===== src/rtl/bf_pkg.sv =====
// Shared widths, state encoding and payload sizing for the skid pipeline stage.
// No logic of its own; zero latency.
// Backpressure: not applicable.
package bf_pkg;

   localparam int DEF_DATA_W  = 32;
   localparam int DEF_SEL_W   = 4;
   localparam int DEF_RD_W    = 5;
   localparam int DEF_SHAMT_W = 5;

   // Occupancy of the stage: main register only, or main plus skid.
   typedef enum logic [1:0] {
      EMPTY = 2'd0,
      ONE   = 2'd1,
      TWO   = 2'd2
   } state_t;

   // Packed payload layout is {op1, op2, sel, rd, shamt}.
   function automatic int payload_w(input int data_w, input int sel_w,
                                    input int rd_w, input int shamt_w);
      return 2 * data_w + sel_w + rd_w + shamt_w;
   endfunction

   localparam int PAYLOAD_W = payload_w(DEF_DATA_W, DEF_SEL_W, DEF_RD_W, DEF_SHAMT_W);

endpackage


===== src/rtl/bf_payload_reg.sv =====
// Payload holding register with load enable and synchronous clear.
// Latency: 1 cycle from load to q.
// Backpressure: none; holds its value whenever load is low.
module bf_payload_reg #(
   parameter int W = bf_pkg::PAYLOAD_W
) (
   input  logic         clk,
   input  logic         rst,
   input  logic         clr,
   input  logic         load,
   input  logic [W-1:0] d,
   output logic [W-1:0] q
);

   // Reset and clear both drop the content to a zero bubble; otherwise load on demand.
   always_ff @(posedge clk) begin
      if (rst || clr) begin
         q <= '0;
      end else if (load) begin
         q <= d;
      end
   end

endmodule


===== src/rtl/bf_skid_stage.sv =====
// Pipeline register between two stages with a 2-entry skid buffer and stall counter.
// Latency: 1 cycle input to output when empty; 1 item/cycle while out_ready is high.
// Backpressure: in_ready is registered and drops only when both entries are occupied.
module bf_skid_stage #(
   parameter int DATA_W  = bf_pkg::DEF_DATA_W,
   parameter int SEL_W   = bf_pkg::DEF_SEL_W,
   parameter int RD_W    = bf_pkg::DEF_RD_W,
   parameter int SHAMT_W = bf_pkg::DEF_SHAMT_W,
   parameter int CNT_W   = 16
) (
   input  logic               clk_bf_skid_stage,
   input  logic               rst_bf_skid_stage,
   input  logic               flush_in,
   input  logic               in_valid,
   output logic               in_ready,
   input  logic [DATA_W-1:0]  dIn1,
   input  logic [DATA_W-1:0]  dIn2,
   input  logic [SEL_W-1:0]   dIn_sel,
   input  logic [RD_W-1:0]    dIn_rd,
   input  logic [SHAMT_W-1:0] dIn_shamt,
   output logic               out_valid,
   input  logic               out_ready,
   output logic [DATA_W-1:0]  data1_out,
   output logic [DATA_W-1:0]  data2_out,
   output logic [SEL_W-1:0]   sel_out,
   output logic [RD_W-1:0]    rd_out,
   output logic [SHAMT_W-1:0] shamt_out,
   output logic [CNT_W-1:0]   stall_cnt
);
   import bf_pkg::*;

   localparam int PW = payload_w(DATA_W, SEL_W, RD_W, SHAMT_W);
   localparam logic [CNT_W-1:0] CNT_MAX = '1;

   state_t        state;
   state_t        state_nxt;
   logic          accept;
   logic          emit;
   logic          load_main;
   logic          load_skid;
   logic          main_from_skid;
   logic [PW-1:0] in_pl;
   logic [PW-1:0] main_d;
   logic [PW-1:0] main_q;
   logic [PW-1:0] skid_q;

   assign accept = in_valid & in_ready;
   assign emit   = out_valid & out_ready;
   assign in_pl  = {dIn1, dIn2, dIn_sel, dIn_rd, dIn_shamt};
   assign main_d = main_from_skid ? skid_q : in_pl;

   // Next occupancy and which holding register captures what this cycle.
   always_comb begin
      state_nxt      = state;
      load_main      = 1'b0;
      load_skid      = 1'b0;
      main_from_skid = 1'b0;
      case (state)
         EMPTY: begin
            if (accept) begin
               state_nxt = ONE;
               load_main = 1'b1;
            end
         end
         ONE: begin
            if (accept && emit) begin
               load_main = 1'b1;
            end else if (accept) begin
               state_nxt = TWO;
               load_skid = 1'b1;
            end else if (emit) begin
               state_nxt = EMPTY;
            end
         end
         TWO: begin
            // in_ready is low here, so the only event is the head leaving.
            if (emit) begin
               state_nxt      = ONE;
               load_main      = 1'b1;
               main_from_skid = 1'b1;
            end
         end
         default: state_nxt = EMPTY;
      endcase
   end

   // Occupancy register; flush turns the stage into a bubble.
   always_ff @(posedge clk_bf_skid_stage) begin
      if (rst_bf_skid_stage || flush_in) begin
         state <= EMPTY;
      end else begin
         state <= state_nxt;
      end
   end

   // Handshake outputs are registered copies of the next occupancy.
   always_ff @(posedge clk_bf_skid_stage) begin
      if (rst_bf_skid_stage || flush_in) begin
         out_valid <= 1'b0;
         in_ready  <= 1'b1;
      end else begin
         out_valid <= (state_nxt != EMPTY);
         in_ready  <= (state_nxt != TWO);
      end
   end

   // Saturating count of cycles where a valid output is held back; only reset clears it.
   always_ff @(posedge clk_bf_skid_stage) begin
      if (rst_bf_skid_stage) begin
         stall_cnt <= '0;
      end else if (out_valid && !out_ready && (stall_cnt != CNT_MAX)) begin
         stall_cnt <= stall_cnt + CNT_W'(1);
      end
   end

   bf_payload_reg #(.W(PW)) u_main (
      .clk  (clk_bf_skid_stage),
      .rst  (rst_bf_skid_stage),
      .clr  (flush_in),
      .load (load_main),
      .d    (main_d),
      .q    (main_q)
   );

   bf_payload_reg #(.W(PW)) u_skid (
      .clk  (clk_bf_skid_stage),
      .rst  (rst_bf_skid_stage),
      .clr  (flush_in),
      .load (load_skid),
      .d    (in_pl),
      .q    (skid_q)
   );

   assign {data1_out, data2_out, sel_out, rd_out, shamt_out} = main_q;

endmodule


===== config.mk =====
export PLATFORM = asap7
export DESIGN_NAME = bf_skid_stage
export DESIGN_NICKNAME = d
export VERILOG_FILES = /design/src/rtl/bf_pkg.sv /design/src/rtl/bf_payload_reg.sv /design/src/rtl/bf_skid_stage.sv
export SDC_FILE = /design/constraint.sdc
export NUM_CORES = 1
export LEC_CHECK = 0
export ABC_CLOCK_PERIOD_IN_PS = 367
export BUFFER_PORTS_ARGS = -buffer_cell BUFx2_ASAP7_75t_R
export CAP_MARGIN = 0
export CORE_UTILIZATION = 30
export CORNER = BC
export DETAILED_ROUTE_END_ITERATION = 6
export PLACE_DENSITY = 0.6
export SLEW_MARGIN = 5
export SYNTH_ARGS = -nofsm -noshare
export SYNTH_HDL_FRONTEND = slang
export SYNTH_SLANG_ARGS = --single-unit

===== constraint.sdc =====
# times in ps, capacitances in fF
create_clock -name clk_bf_skid_stage -period 367 [get_ports clk_bf_skid_stage]
set_clock_uncertainty 10 [all_clocks]
set_input_delay 73.4 -clock clk_bf_skid_stage [delete_from_list [all_inputs] [get_ports clk_bf_skid_stage]]
set_output_delay 73.4 -clock clk_bf_skid_stage [all_outputs]
set_load 5 [all_outputs]

==> results.py, run 1 <==
metrics = {
    "yosys": {
        "syn_area_per_cell_um2": 0.130,
        "ys_ff_latch": 176,
        "yosysWarnings": 1,
        "synthFlopType": "DFFHQNx1",
        "post_syn_instances": 892,
        "synth_top_cells_by_area": "DFFHQNx1, OA211x2, NAND2x1",
        "yosys-top-cells-count": "DFFHQNx1, NAND2x1, OA211x2, INVx1, NOR2x1",
        "synthMostInstantiatedCell": "DFFHQNx1",
        "seq_area_frac_synth": 0.442,
        "net_count_synth": 975,
        "synth_top_area_share": 0.442,
        "asyncSetResetFlopFracSynth": 0,
        "synth_top_area_cell": "DFFHQNx1",
        "netlist_area_um2": 116,
        "yosys.cell_types.count": 26,
    },
    "cells_and_area": {
        "area_delta_synth_final_pct": 17.6,
        "fillerInstances": 1831,
        "diodes": 0,
        "layout-drive-gt1-share": 0.477,
        "layout.nets": 1127,
    },
    "power": {
        "power.density_mw_per_mm2": 11900,
        "part_of_the_total_power_dissipated_in_sequential_elements": 0.468,
        "power.share.switching": 0.248,
        "comb_power_share": 0.108,
        "ir_worst_vdd_v": 0.00398,
        "p_leak_uw": 0.0897,
        "power.internal_uw": 1220,
        "switching_power_uw": 404,
        "clkPwrFrac": 0.424,
    },
    "timing": {
        "achievable_freq_ghz": 3.82,
        "fraction_of_the_cycle_the_final_worst_path_needs": 0.713,
        "max_slew_margin": 0.614,
        "finalSetupViolCount": 0,
        "final_worst_hold_slack_ps": 14.3,
        "timing.final.crit_period_ps": 262,
        "worstMarginPinSlew_ps": 124,
        "timing.final.hold_violations": 0,
        "report.final.slew_viol_count": 0,
        "grt_setup_unrepaired": "false",
        "fin_tns_setup_ps": 0,
    },
    "die": {
        "boundaryPins": 179,
        "placeableCoreArea_um2": 381,
        "chipWidth_um": 21.7,
        "num_rows": 72,
        "die_footprint_um2": 470,
        "die_height_um": 21.7,
        "initial_utilization": 0.305,
    },
    "critical_path": {
        "worst_setup_path_startpoint": "out_valid$_SDFF_PP0_",
        "cp_num_buf_inv": 2,
        "timing.rr.start": "out_valid$_SDFF_PP0_",
        "endpoint_kind": "flop",
        "critical_path.max_stage_delay_ps": 50,
        "timing.critical_path.fanout_max": 46,
        "worst_setup_path_start_kind": "flop",
        "critical_path.cell_chain": "INVx3, AO21x1, AO33x2, BUFx6f, OA211x2, OA21x2",
        "critical-path-top-delay-family": "compound AO/OA/AOI/OAI gates",
        "worst_r2r_path_depth": 6,
        "worst-path-stages": 6,
        "critPathKind": "reg -> reg",
        "worst_ep_required_time_ps": 415,
        "critical_path_arrival_ps": 310,
        "cp_slowest_cell": "OA211x2",
    },
    "clocking": {
        "cts-buffers-inserted": 17,
        "clock-root-buffer": "BUFx4",
        "numClockSinks": 176,
        "clk_pin_slew_worst_paths_ps": 14,
        "cts-htree-levels": 4,
        "cts_tree": "done",
        "postCtsSetupBuffers": 0,
        "postCtsHoldBufs": 0,
        "clock_insertion_delay_at_the_later_pin_of_the_skew_report_ps": 64,
        "cts_resized": 0,
        "ctsLongestPathBuffers": 2,
    },
    "detailed_routing": {
        "route.layer.m2.wl_um": 1040,
        "drt-wirelength-per-cell_um": 1.99,
        "route.antenna.remaining_nets": 0,
        "postRouteWirelength_um": 2390,
        "wl_m3_um": 1060,
        "drt-pass1-iter-count": 4,
        "via_count": 8055,
        "detail_route.vias_per_cell": 6.71,
        "detail_route.drc_violations": 0,
        "detail_route.iter0.violations": 181,
        "routed-wl-m4_um": 184,
    },
    "run": {
        "cap_viol_max_count": 0,
    },
    "placed_design": {
        "port-buffer-count": 178,
        "hpwlAfterDp_um": 1620,
        "finalWeightedCongestion": 0.524,
    },
    "grt": {
        "gr-total-overflow": 0,
        "pin_count_of_the_biggest_net_entering_global_routing": 58,
        "grt_pass1_wl_um": 3750,
        "global_route_usage_over_all_layers": 0.0609,
        "grt_pass1_vias": 7485,
    },
    "min_path": {
        "hold_start": "rst_bf_skid_stage",
        "hold_path.class": "in -> reg",
        "hold-path-cell-count": 2,
    },
    "run_status": {
        "status": "finished, final reports clean",
    },
}
## metrics by stage
step / cell area (um^2) / instances / setup slack [ps] / utilization / power [uW]
global route: 137 / 1201 / 104 / 0.359 / 1670
global placement: 131 / 1169 / 88.4 / 0.343 / 962
detailed placement: 131 / 1169 / 88.3 / 0.343 / 962
finish: 137 / 1201 / 105 / 0.359 / 1630
CTS: 137 / 1201 / 121 / 0.359 / 1640
floorplan: 116 / 892 / 136 / - / 916
## area by class of cell
| cell class | instances | area, um^2 | share of cell area |
|---|---|---|---|
| flip-flops and latches | 176 | 51.3 | 0.376 |
| repair buffers | 205 | 16.0 | 0.117 |
| clock inverters | 8 | 0.948 | 0.00694 |
| multi-input cells | 542 | 54.7 | 0.400 |
| clock buffers | 24 | 4.97 | 0.0364 |
| inverters | 102 | 4.49 | 0.0329 |
| well taps | 144 | 4.20 | 0.0307 |
## layout by cell type (no fill, tap or decap), types with 7 or more instances in the layout
cell | Yosys | layout
OR4x1 | 7 | 7
XNOR2x2 | 8 | 8
BUFx10 | 0 | 16
BUFx3 | 19 | 15
NOR2x1 | 84 | 83
BUFx2 | 48 | 180
OA211x2 | 158 | 158
DFFHQNx1 | 176 | 176
NAND2x1 | 158 | 158
INVx1 | 101 | 101
AND2x2 | 11 | 11
OA21x2 | 81 | 81
BUFx6f | 1 | 12
## metal layers
metal | GRT usage | share of wire
M5 | 0.0244 | 0.041
M2 | 0.144 | 0.44
M7 | 0 | 0
M3 | 0.108 | 0.44
M4 | 0.0240 | 0.077
M6 | 0 | 0
## cells by family (layout without fill, tap and decap cells)
kind of cell	after synthesis	in the layout	share of synthesized area
buf+inv	174	339	0.0884
flops	176	176	0.442
simple gates	281	281	0.215
compound gates	253	253	0.243
xor+xnor	8	8	0.0110
## flip-flops by register name, summed over array words and instances, names as in the netlist
name,cells
u_main.q,78
out_valid,1
u_skid.q,78
stall_cnt,16
state,2
in_ready,1
## final timing paths
kind / end / slack, ps
setup / recovery: u_main.q[2]$_SDFFE_PP0P_ / 105
hold / removal: stall_cnt[11]$_SDFFE_PP0P_ / 14
setup reg to reg: u_main.q[2]$_SDFFE_PP0P_ / 105
hold reg to reg: stall_cnt[4]$_SDFFE_PP0P_ / 39
## power by group through the flow
stage          logic, uW  clock network (uW)  registers (uW)
2_1_floorplan        133                   0             783
3_3_place_gp         177                   0             785
3_5_place_dp         177                   0             785
4_1_cts              178                 705             761
5_1_grt              185                 726             761
6_report             176                 690             761
Note: power is estimated with default switching activity, not from simulation.
==> inputs of run 2 (changes only) <==
--- a/config.mk
+++ b/config.mk
@@ -5,13 +5,13 @@
 export SDC_FILE = /design/constraint.sdc
 export NUM_CORES = 1
 export LEC_CHECK = 0
-export ABC_CLOCK_PERIOD_IN_PS = 367
+export ABC_CLOCK_PERIOD_IN_PS = 230
 export BUFFER_PORTS_ARGS = -buffer_cell BUFx2_ASAP7_75t_R
 export CAP_MARGIN = 0
 export CORE_UTILIZATION = 30
 export CORNER = BC
 export DETAILED_ROUTE_END_ITERATION = 6
-export PLACE_DENSITY = 0.6
+export PLACE_DENSITY = 0.62
 export SLEW_MARGIN = 5
 export SYNTH_ARGS = -nofsm -noshare
 export SYNTH_HDL_FRONTEND = slang
==> constraint.sdc (replaced) <==
# times in ps, capacitances in fF
create_clock -name clk_bf_skid_stage -period 230 [get_ports clk_bf_skid_stage]
set_clock_uncertainty 10 [all_clocks]
set_input_delay 46 -clock clk_bf_skid_stage [delete_from_list [all_inputs] [get_ports clk_bf_skid_stage]]
set_output_delay 46 -clock clk_bf_skid_stage [all_outputs]
set_load 5 [all_outputs]
==> run 2 against run 1 <==
Compared with the run above:
- flip-flop and latch count unchanged
- sequential share of layout area decreased by 2.7 points
- clock power increased by 83%
- utilization increased by 2.8 points
- final cell count increased by 10%
- global-route usage increased by 0.43 points
- non-clock buffer count increased by 122
- final area increased by 7.8%
- first-iteration DRC count unchanged
- critical path type unchanged
- critical endpoint is now u_main.q[55]$_SDFFE_PP0P_
- largest cell class unchanged
==> results.py, run 2 (synthesis results as in run 1) <==
metrics = {
    "grt": {
        "global_route_usage_over_all_layers": 0.0653,
        "gr-total-overflow": 0,
        "pin_count_of_the_biggest_net_entering_global_routing": 58,
        "grt_pass1_vias": 8241,
        "grt_pass1_wl_um": 4040,
    },
    "critical_path": {
        "cp_slowest_cell": "DFFHQNx1",
        "worst_setup_path_start_kind": "flop",
        "endpoint_kind": "flop",
        "critical_path_arrival_ps": 274,
        "critical_path.cell_chain": "INVx3, AO21x1, AO33x2, BUFx6f, BUFx3, OA211x2, OA21x2",
        "critPathKind": "reg -> reg",
        "timing.critical_path.fanout_max": 15,
        "worst_ep_required_time_ps": 282,
        "critical_path.max_stage_delay_ps": 47,
    },
    "timing": {
        "grt_setup_unrepaired": "false",
        "final_worst_hold_slack_ps": 3.77,
        "fin_tns_setup_ps": 0,
        "fraction_of_the_cycle_the_final_worst_path_needs": 0.965,
        "timing.final.hold_violations": 0,
        "achievable_freq_ghz": 4.51,
        "max_slew_margin": 0.692,
        "report.final.slew_viol_count": 0,
        "timing.final.crit_period_ps": 222,
        "finalSetupViolCount": 0,
        "worstMarginPinSlew_ps": 98.7,
    },
    "cells_and_area": {
        "layout.nets": 1249,
        "layout-drive-gt1-share": 0.531,
        "finalCoreUtilization": 0.387,
        "multiInputGateArea_um2": 54.7,
        "diodes": 0,
        "mostFrequentLayoutCell": "BUFx2",
        "finalNonFillerCells": 1323,
        "most-common-layout-cells": "BUFx2, DFFHQNx1, NAND2x1, OA211x2, INVx1",
        "final-seq-area_um2": 51.3,
        "largestRegisters": "u_main.q x78, u_skid.q x78, stall_cnt x16",
        "area_delta_synth_final_pct": 26.8,
        "fillerInstances": 1790,
    },
    "placed_design": {
        "hpwlAfterDp_um": 1730,
        "placed_cells": 1193,
        "finalWeightedCongestion": 0.539,
        "port-buffer-count": 178,
    },
    "die": {
        "initial_utilization": 0.305,
        "placeableCoreArea_um2": 381,
        "chipWidth_um": 21.7,
        "die_footprint_um2": 470,
        "boundaryPins": 179,
        "num_rows": 72,
        "die_height_um": 21.7,
    },
    "clocking": {
        "cts_tree": "done",
        "clk_pin_slew_worst_paths_ps": 15,
        "clock_insertion_delay_at_the_later_pin_of_the_skew_report_ps": 65,
        "clock-root-buffer": "BUFx4",
        "ctsLongestPathBuffers": 2,
        "numClockSinks": 176,
        "cts-htree-levels": 4,
        "cts-buffers-inserted": 17,
    },
    "power": {
        "p_leak_uw": 0.0990,
        "ir_worst_vdd_v": 0.00685,
        "power.density_mw_per_mm2": 19100,
    },
    "detailed_routing": {
        "route.antenna.remaining_nets": 0,
        "drt-pass1-iter-count": 3,
        "detail_route.drc_violations": 0,
        "via_count": 8623,
        "postRouteWirelength_um": 2530,
        "detail_route.iter0.violations": 181,
        "detail_route.vias_per_cell": 6.52,
        "drt-wirelength-per-cell_um": 1.91,
    },
    "min_path": {
        "hold_path.class": "in -> reg",
    },
    "run": {
        "cap_viol_max_count": 0,
    },
    "run_status": {
        "status": "finished, final reports clean",
    },
}
[run 2: what timing repair did]
item,4_1_cts,5_1_grt
resized for setup,0,0
hold buffers,87,11
endpoints found under the hold margin,81,11
setup buffers,0,0
[run 2: final cells by class]
cell class,instances,area share
multi-input combinational,542,0.371
sequential,176,0.348
timing repair buffer,327,0.176
clock buffer,28,0.0426
inverter,102,0.0305
tap,144,0.0285
clock inverter,4,0.00307
[run 2: metal layers]
layer  vias up  track usage  share of wire  wire length, um
M7           -            0              0                0
M6           0            0              0                0
M5           0       0.0211          0.039               99
M2        4612        0.154           0.45             1130
M3         376        0.120           0.44             1120
M1        3519            -              -                -
M4         116       0.0256          0.068              173
[run 2: path summary, 6_finish.rpt]
check	from	to	slack, ps	cells past startpoint
worst max-delay path	out_valid$_SDFF_PP0_	u_main.q[55]$_SDFFE_PP0P_	8	7
worst min-delay path	dIn1[30]	u_skid.q[76]$_SDFFE_PP0P_	4	3
worst max register to register	out_valid$_SDFF_PP0_	u_main.q[55]$_SDFFE_PP0P_	8	7
worst min register to register	stall_cnt[4]$_SDFFE_PP0P_	stall_cnt[4]$_SDFFE_PP0P_	39	2
[run 2: worst max-delay path: cells and delay by family (launching register included)]
| family | cells | cell delay, ps |
|---|---|---|
| buffers and inverters | 3 | 55 |
| flip-flops | 1 | 47 |
| AO/OA/AOI/OAI | 4 | 101 |
[run 2: report_power, final]
group / switching [uW] / leakage [uW] / internal, uW
logic: 165 / 0.0637 / 168
registers: 21.6 / 0.0289 / 1190
clock network: 479 / 0.00644 / 785
total: 665 / 0.0990 / 2140
[run 2: per-stage QoR]
stage               instance area, um^2  worst slack (ps)  total power [uW]
detailed placement                  133              6.28              1550
global route                        147              3.48              2870
floorplan                           116              23.3              1460
finish                              147              8.13              2810
CTS                                 147              9.94              2830
global placement                    133              9.93              1550
==> inputs of run 3 (changes only) <==
--- a/config.mk
+++ b/config.mk
@@ -6,12 +6,13 @@
 export NUM_CORES = 1
 export LEC_CHECK = 0
 export ABC_CLOCK_PERIOD_IN_PS = 230
-export BUFFER_PORTS_ARGS = -buffer_cell BUFx2_ASAP7_75t_R
 export CAP_MARGIN = 0
 export CORE_UTILIZATION = 30
 export CORNER = BC
 export DETAILED_ROUTE_END_ITERATION = 6
-export PLACE_DENSITY = 0.62
+export DONT_BUFFER_PORTS = 1
+export MAX_ROUTING_LAYER = M5
+export PLACE_DENSITY = 0.58
 export SLEW_MARGIN = 5
 export SYNTH_ARGS = -nofsm -noshare
 export SYNTH_HDL_FRONTEND = slang
==> run 3 against run 2 <==
Compared with the run above:
- the flow now finishes with violations (setup timing)
- wire length fell by 2.0%
- critical path type unchanged
- die area did not move
- critical path depth rose by 1
- total power fell by 8.8%
- register-to-register slack got worse by 14 ps
- combinational power fell by 6.0%
- worst hold slack improved by 1.6 ps
- flip-flop and latch count did not move
- setup slack got worse by 14 ps
- non-clock buffer count fell by 67
- count of clock-buffer cells in the layout fell by 7
==> results.py, run 3 (synthesis results as in run 1) <==
metrics = {
    "detailed_routing": {
        "detail_route.iter0.violations": 152,
        "postRouteWirelength_um": 2480,
        "routed-wl-m4_um": 204,
        "detail_route.drc_violations": 0,
        "via_count": 8346,
        "drt-wirelength-per-cell_um": 1.97,
        "route.antenna.remaining_nets": 0,
        "detail_route.vias_per_cell": 6.64,
        "route.layer.m2.wl_um": 1060,
        "wl_m3_um": 1100,
        "drt-pass1-iter-count": 4,
    },
    "critical_path": {
        "endpoint_kind": "flop",
        "timing.rr.start": "state[1]$_SDFF_PP0_",
        "worst_ep_required_time_ps": 276,
        "critPathKind": "reg -> reg",
        "critical_path_arrival_ps": 282,
        "critical_path.reg2reg.endpoint": "u_skid.q[60]$_SDFFE_PP0P_",
        "crit_path_end": "u_skid.q[60]$_SDFFE_PP0P_",
        "worst_setup_path_startpoint": "state[1]$_SDFF_PP0_",
        "worst_setup_path_start_kind": "flop",
        "setup.reg_to_reg.worst_slack_ps": -6,
        "worst_r2r_path_depth": 8,
        "timing.critical_path.fanout_max": 38,
    },
    "run": {
        "cap_viol_max_count": 0,
    },
    "clocking": {
        "clock_insertion_delay_at_the_later_pin_of_the_skew_report_ps": 65,
        "numClockSinks": 176,
        "clock-root-buffer": "BUFx4",
        "clk_pin_slew_worst_paths_ps": 14,
        "cts-htree-levels": 4,
        "cts-buffers-inserted": 17,
        "cts_tree": "done",
        "ctsLongestPathBuffers": 2,
    },
    "cells_and_area": {
        "fillerInstances": 1786,
        "finalCoreUtilization": 0.377,
        "diodes": 0,
        "most-common-layout-cells": "BUFx2, DFFHQNx1, OA211x2, NAND2x1, INVx1",
        "final-seq-area_um2": 51.3,
        "mostFrequentLayoutCell": "BUFx2",
        "multiInputGateArea_um2": 55.3,
        "layout-drive-gt1-share": 0.513,
        "largestRegisters": "u_main.q x78, u_skid.q x78, stall_cnt x16",
        "area_delta_synth_final_pct": 23.7,
        "layout.nets": 1182,
    },
    "placed_design": {
        "hpwlAfterDp_um": 1560,
        "finalWeightedCongestion": 0.596,
        "port-buffer-count": 0,
    },
    "timing": {
        "max_slew_margin": 0.675,
        "timing.final.hold_violations": 0,
        "report.final.slew_viol_count": 0,
        "achievable_freq_ghz": 4.24,
        "timing.final.ws_setup_ps": -5.62,
        "grt_setup_unrepaired": "true",
        "final_worst_hold_slack_ps": 5.39,
        "timing.final.crit_period_ps": 236,
        "fin_tns_setup_ps": -51.5,
        "worstMarginPinSlew_ps": 104,
        "fraction_of_the_cycle_the_final_worst_path_needs": 1.02,
        "finalSetupViolCount": 19,
    },
    "min_path": {
        "hold-path-cell-count": 3,
        "hold_path.class": "in -> reg",
    },
    "power": {
        "power.density_mw_per_mm2": 17800,
        "fin_total_pwr_uw": 2560,
        "switching_power_uw": 675,
        "part_of_the_total_power_dissipated_in_sequential_elements": 0.474,
        "clkPwrFrac": 0.404,
        "power.share.switching": 0.263,
        "p_leak_uw": 0.0971,
        "comb_power_share": 0.122,
        "ir_worst_vdd_v": 0.00624,
        "power.internal_uw": 1890,
    },
    "die": {
        "die_height_um": 21.7,
        "boundaryPins": 179,
        "placeableCoreArea_um2": 381,
        "chipWidth_um": 21.7,
        "die_footprint_um2": 470,
        "initial_utilization": 0.305,
        "num_rows": 72,
    },
    "grt": {
        "pin_count_of_the_biggest_net_entering_global_routing": 79,
        "grt_pass1_vias": 7810,
        "global_route_usage_over_all_layers": 0.0822,
        "grt_pass1_wl_um": 3900,
        "gr-total-overflow": 0,
    },
    "run_status": {
        "failing_checks": "setup timing",
        "status": "finished with violations",
    },
}
## run 3: layout make-up
| type | count | share of cell area |
|---|---|---|
| Inverter | 102 | 0.0314 |
| Sequential cell | 176 | 0.357 |
| Clock buffer | 21 | 0.0288 |
| Timing Repair Buffer | 260 | 0.156 |
| Clock inverter | 11 | 0.0123 |
| Multi-Input combinational cell | 542 | 0.385 |
| Tap cell | 144 | 0.0292 |
## run 3: routing by layer
metal | vias up | part of all wire | GRT usage
M1 | 3385 | - | -
M2 | 4464 | 0.43 | 0.147
M3 | 375 | 0.45 | 0.112
M4 | 122 | 0.082 | 0.0283
M5 | 0 | 0.043 | 0.0248
M6 | 0 | 0 | -
M7 | - | 0 | -
## run 3: metrics by stage
step                instance area [um^2]  std cells  setup slack [ps]
finish                               144       1256             -5.62
global route                         144       1256             -13.2
CTS                                  141       1236              2.67
detailed placement                   120        997              2.57
global placement                     120        997              4.33
floorplan                            116        892              23.3
## run 3: repair_timing
| action | CTS | global route |
|---|---|---|
| endpoints found under the hold margin | 165 | 14 |
| setup buffers | 0 | 4 |
| endpoints found under the setup margin | 0 | 88 |
| hold buffers | 207 | 14 |
| gates resized for setup | 0 | 24 |
## run 3: worst max-delay path, cell delays in order (launching register included)
cell and delay [ps]:
DFFHQNx1 47, INVx2 9, OR4x1 30, AO21x2 27, BUFx3 18, BUFx12f 15
NAND2x2 18, OA211x2 21, BUFx2 13
## run 3: how the worst min path moves through the flow
| stage | start | to |
|---|---|---|
| final | out_ready | in_ready$_SDFF_PP1_ |
| after global placement | rst_bf_skid_stage | stall_cnt[11]$_SDFFE_PP0P_ |
| after global routing | dIn_shamt[0] | u_skid.q[0]$_SDFFE_PP0P_ |
| after CTS | dIn1[26] | u_skid.q[72]$_SDFFE_PP0P_ |
| after floorplan | rst_bf_skid_stage | stall_cnt[11]$_SDFFE_PP0P_ |
| after detailed placement | rst_bf_skid_stage | stall_cnt[1]$_SDFFE_PP0P_ |
## run 3: power by group through the flow
stage / registers (uW) / logic, uW / clock network (uW)
after floorplan: 1250 / 211 / 0
after global placement: 1250 / 231 / 0
after detailed placement: 1250 / 231 / 0
after CTS: 1210 / 298 / 1060
after global routing: 1210 / 328 / 1100
final: 1210 / 313 / 1040
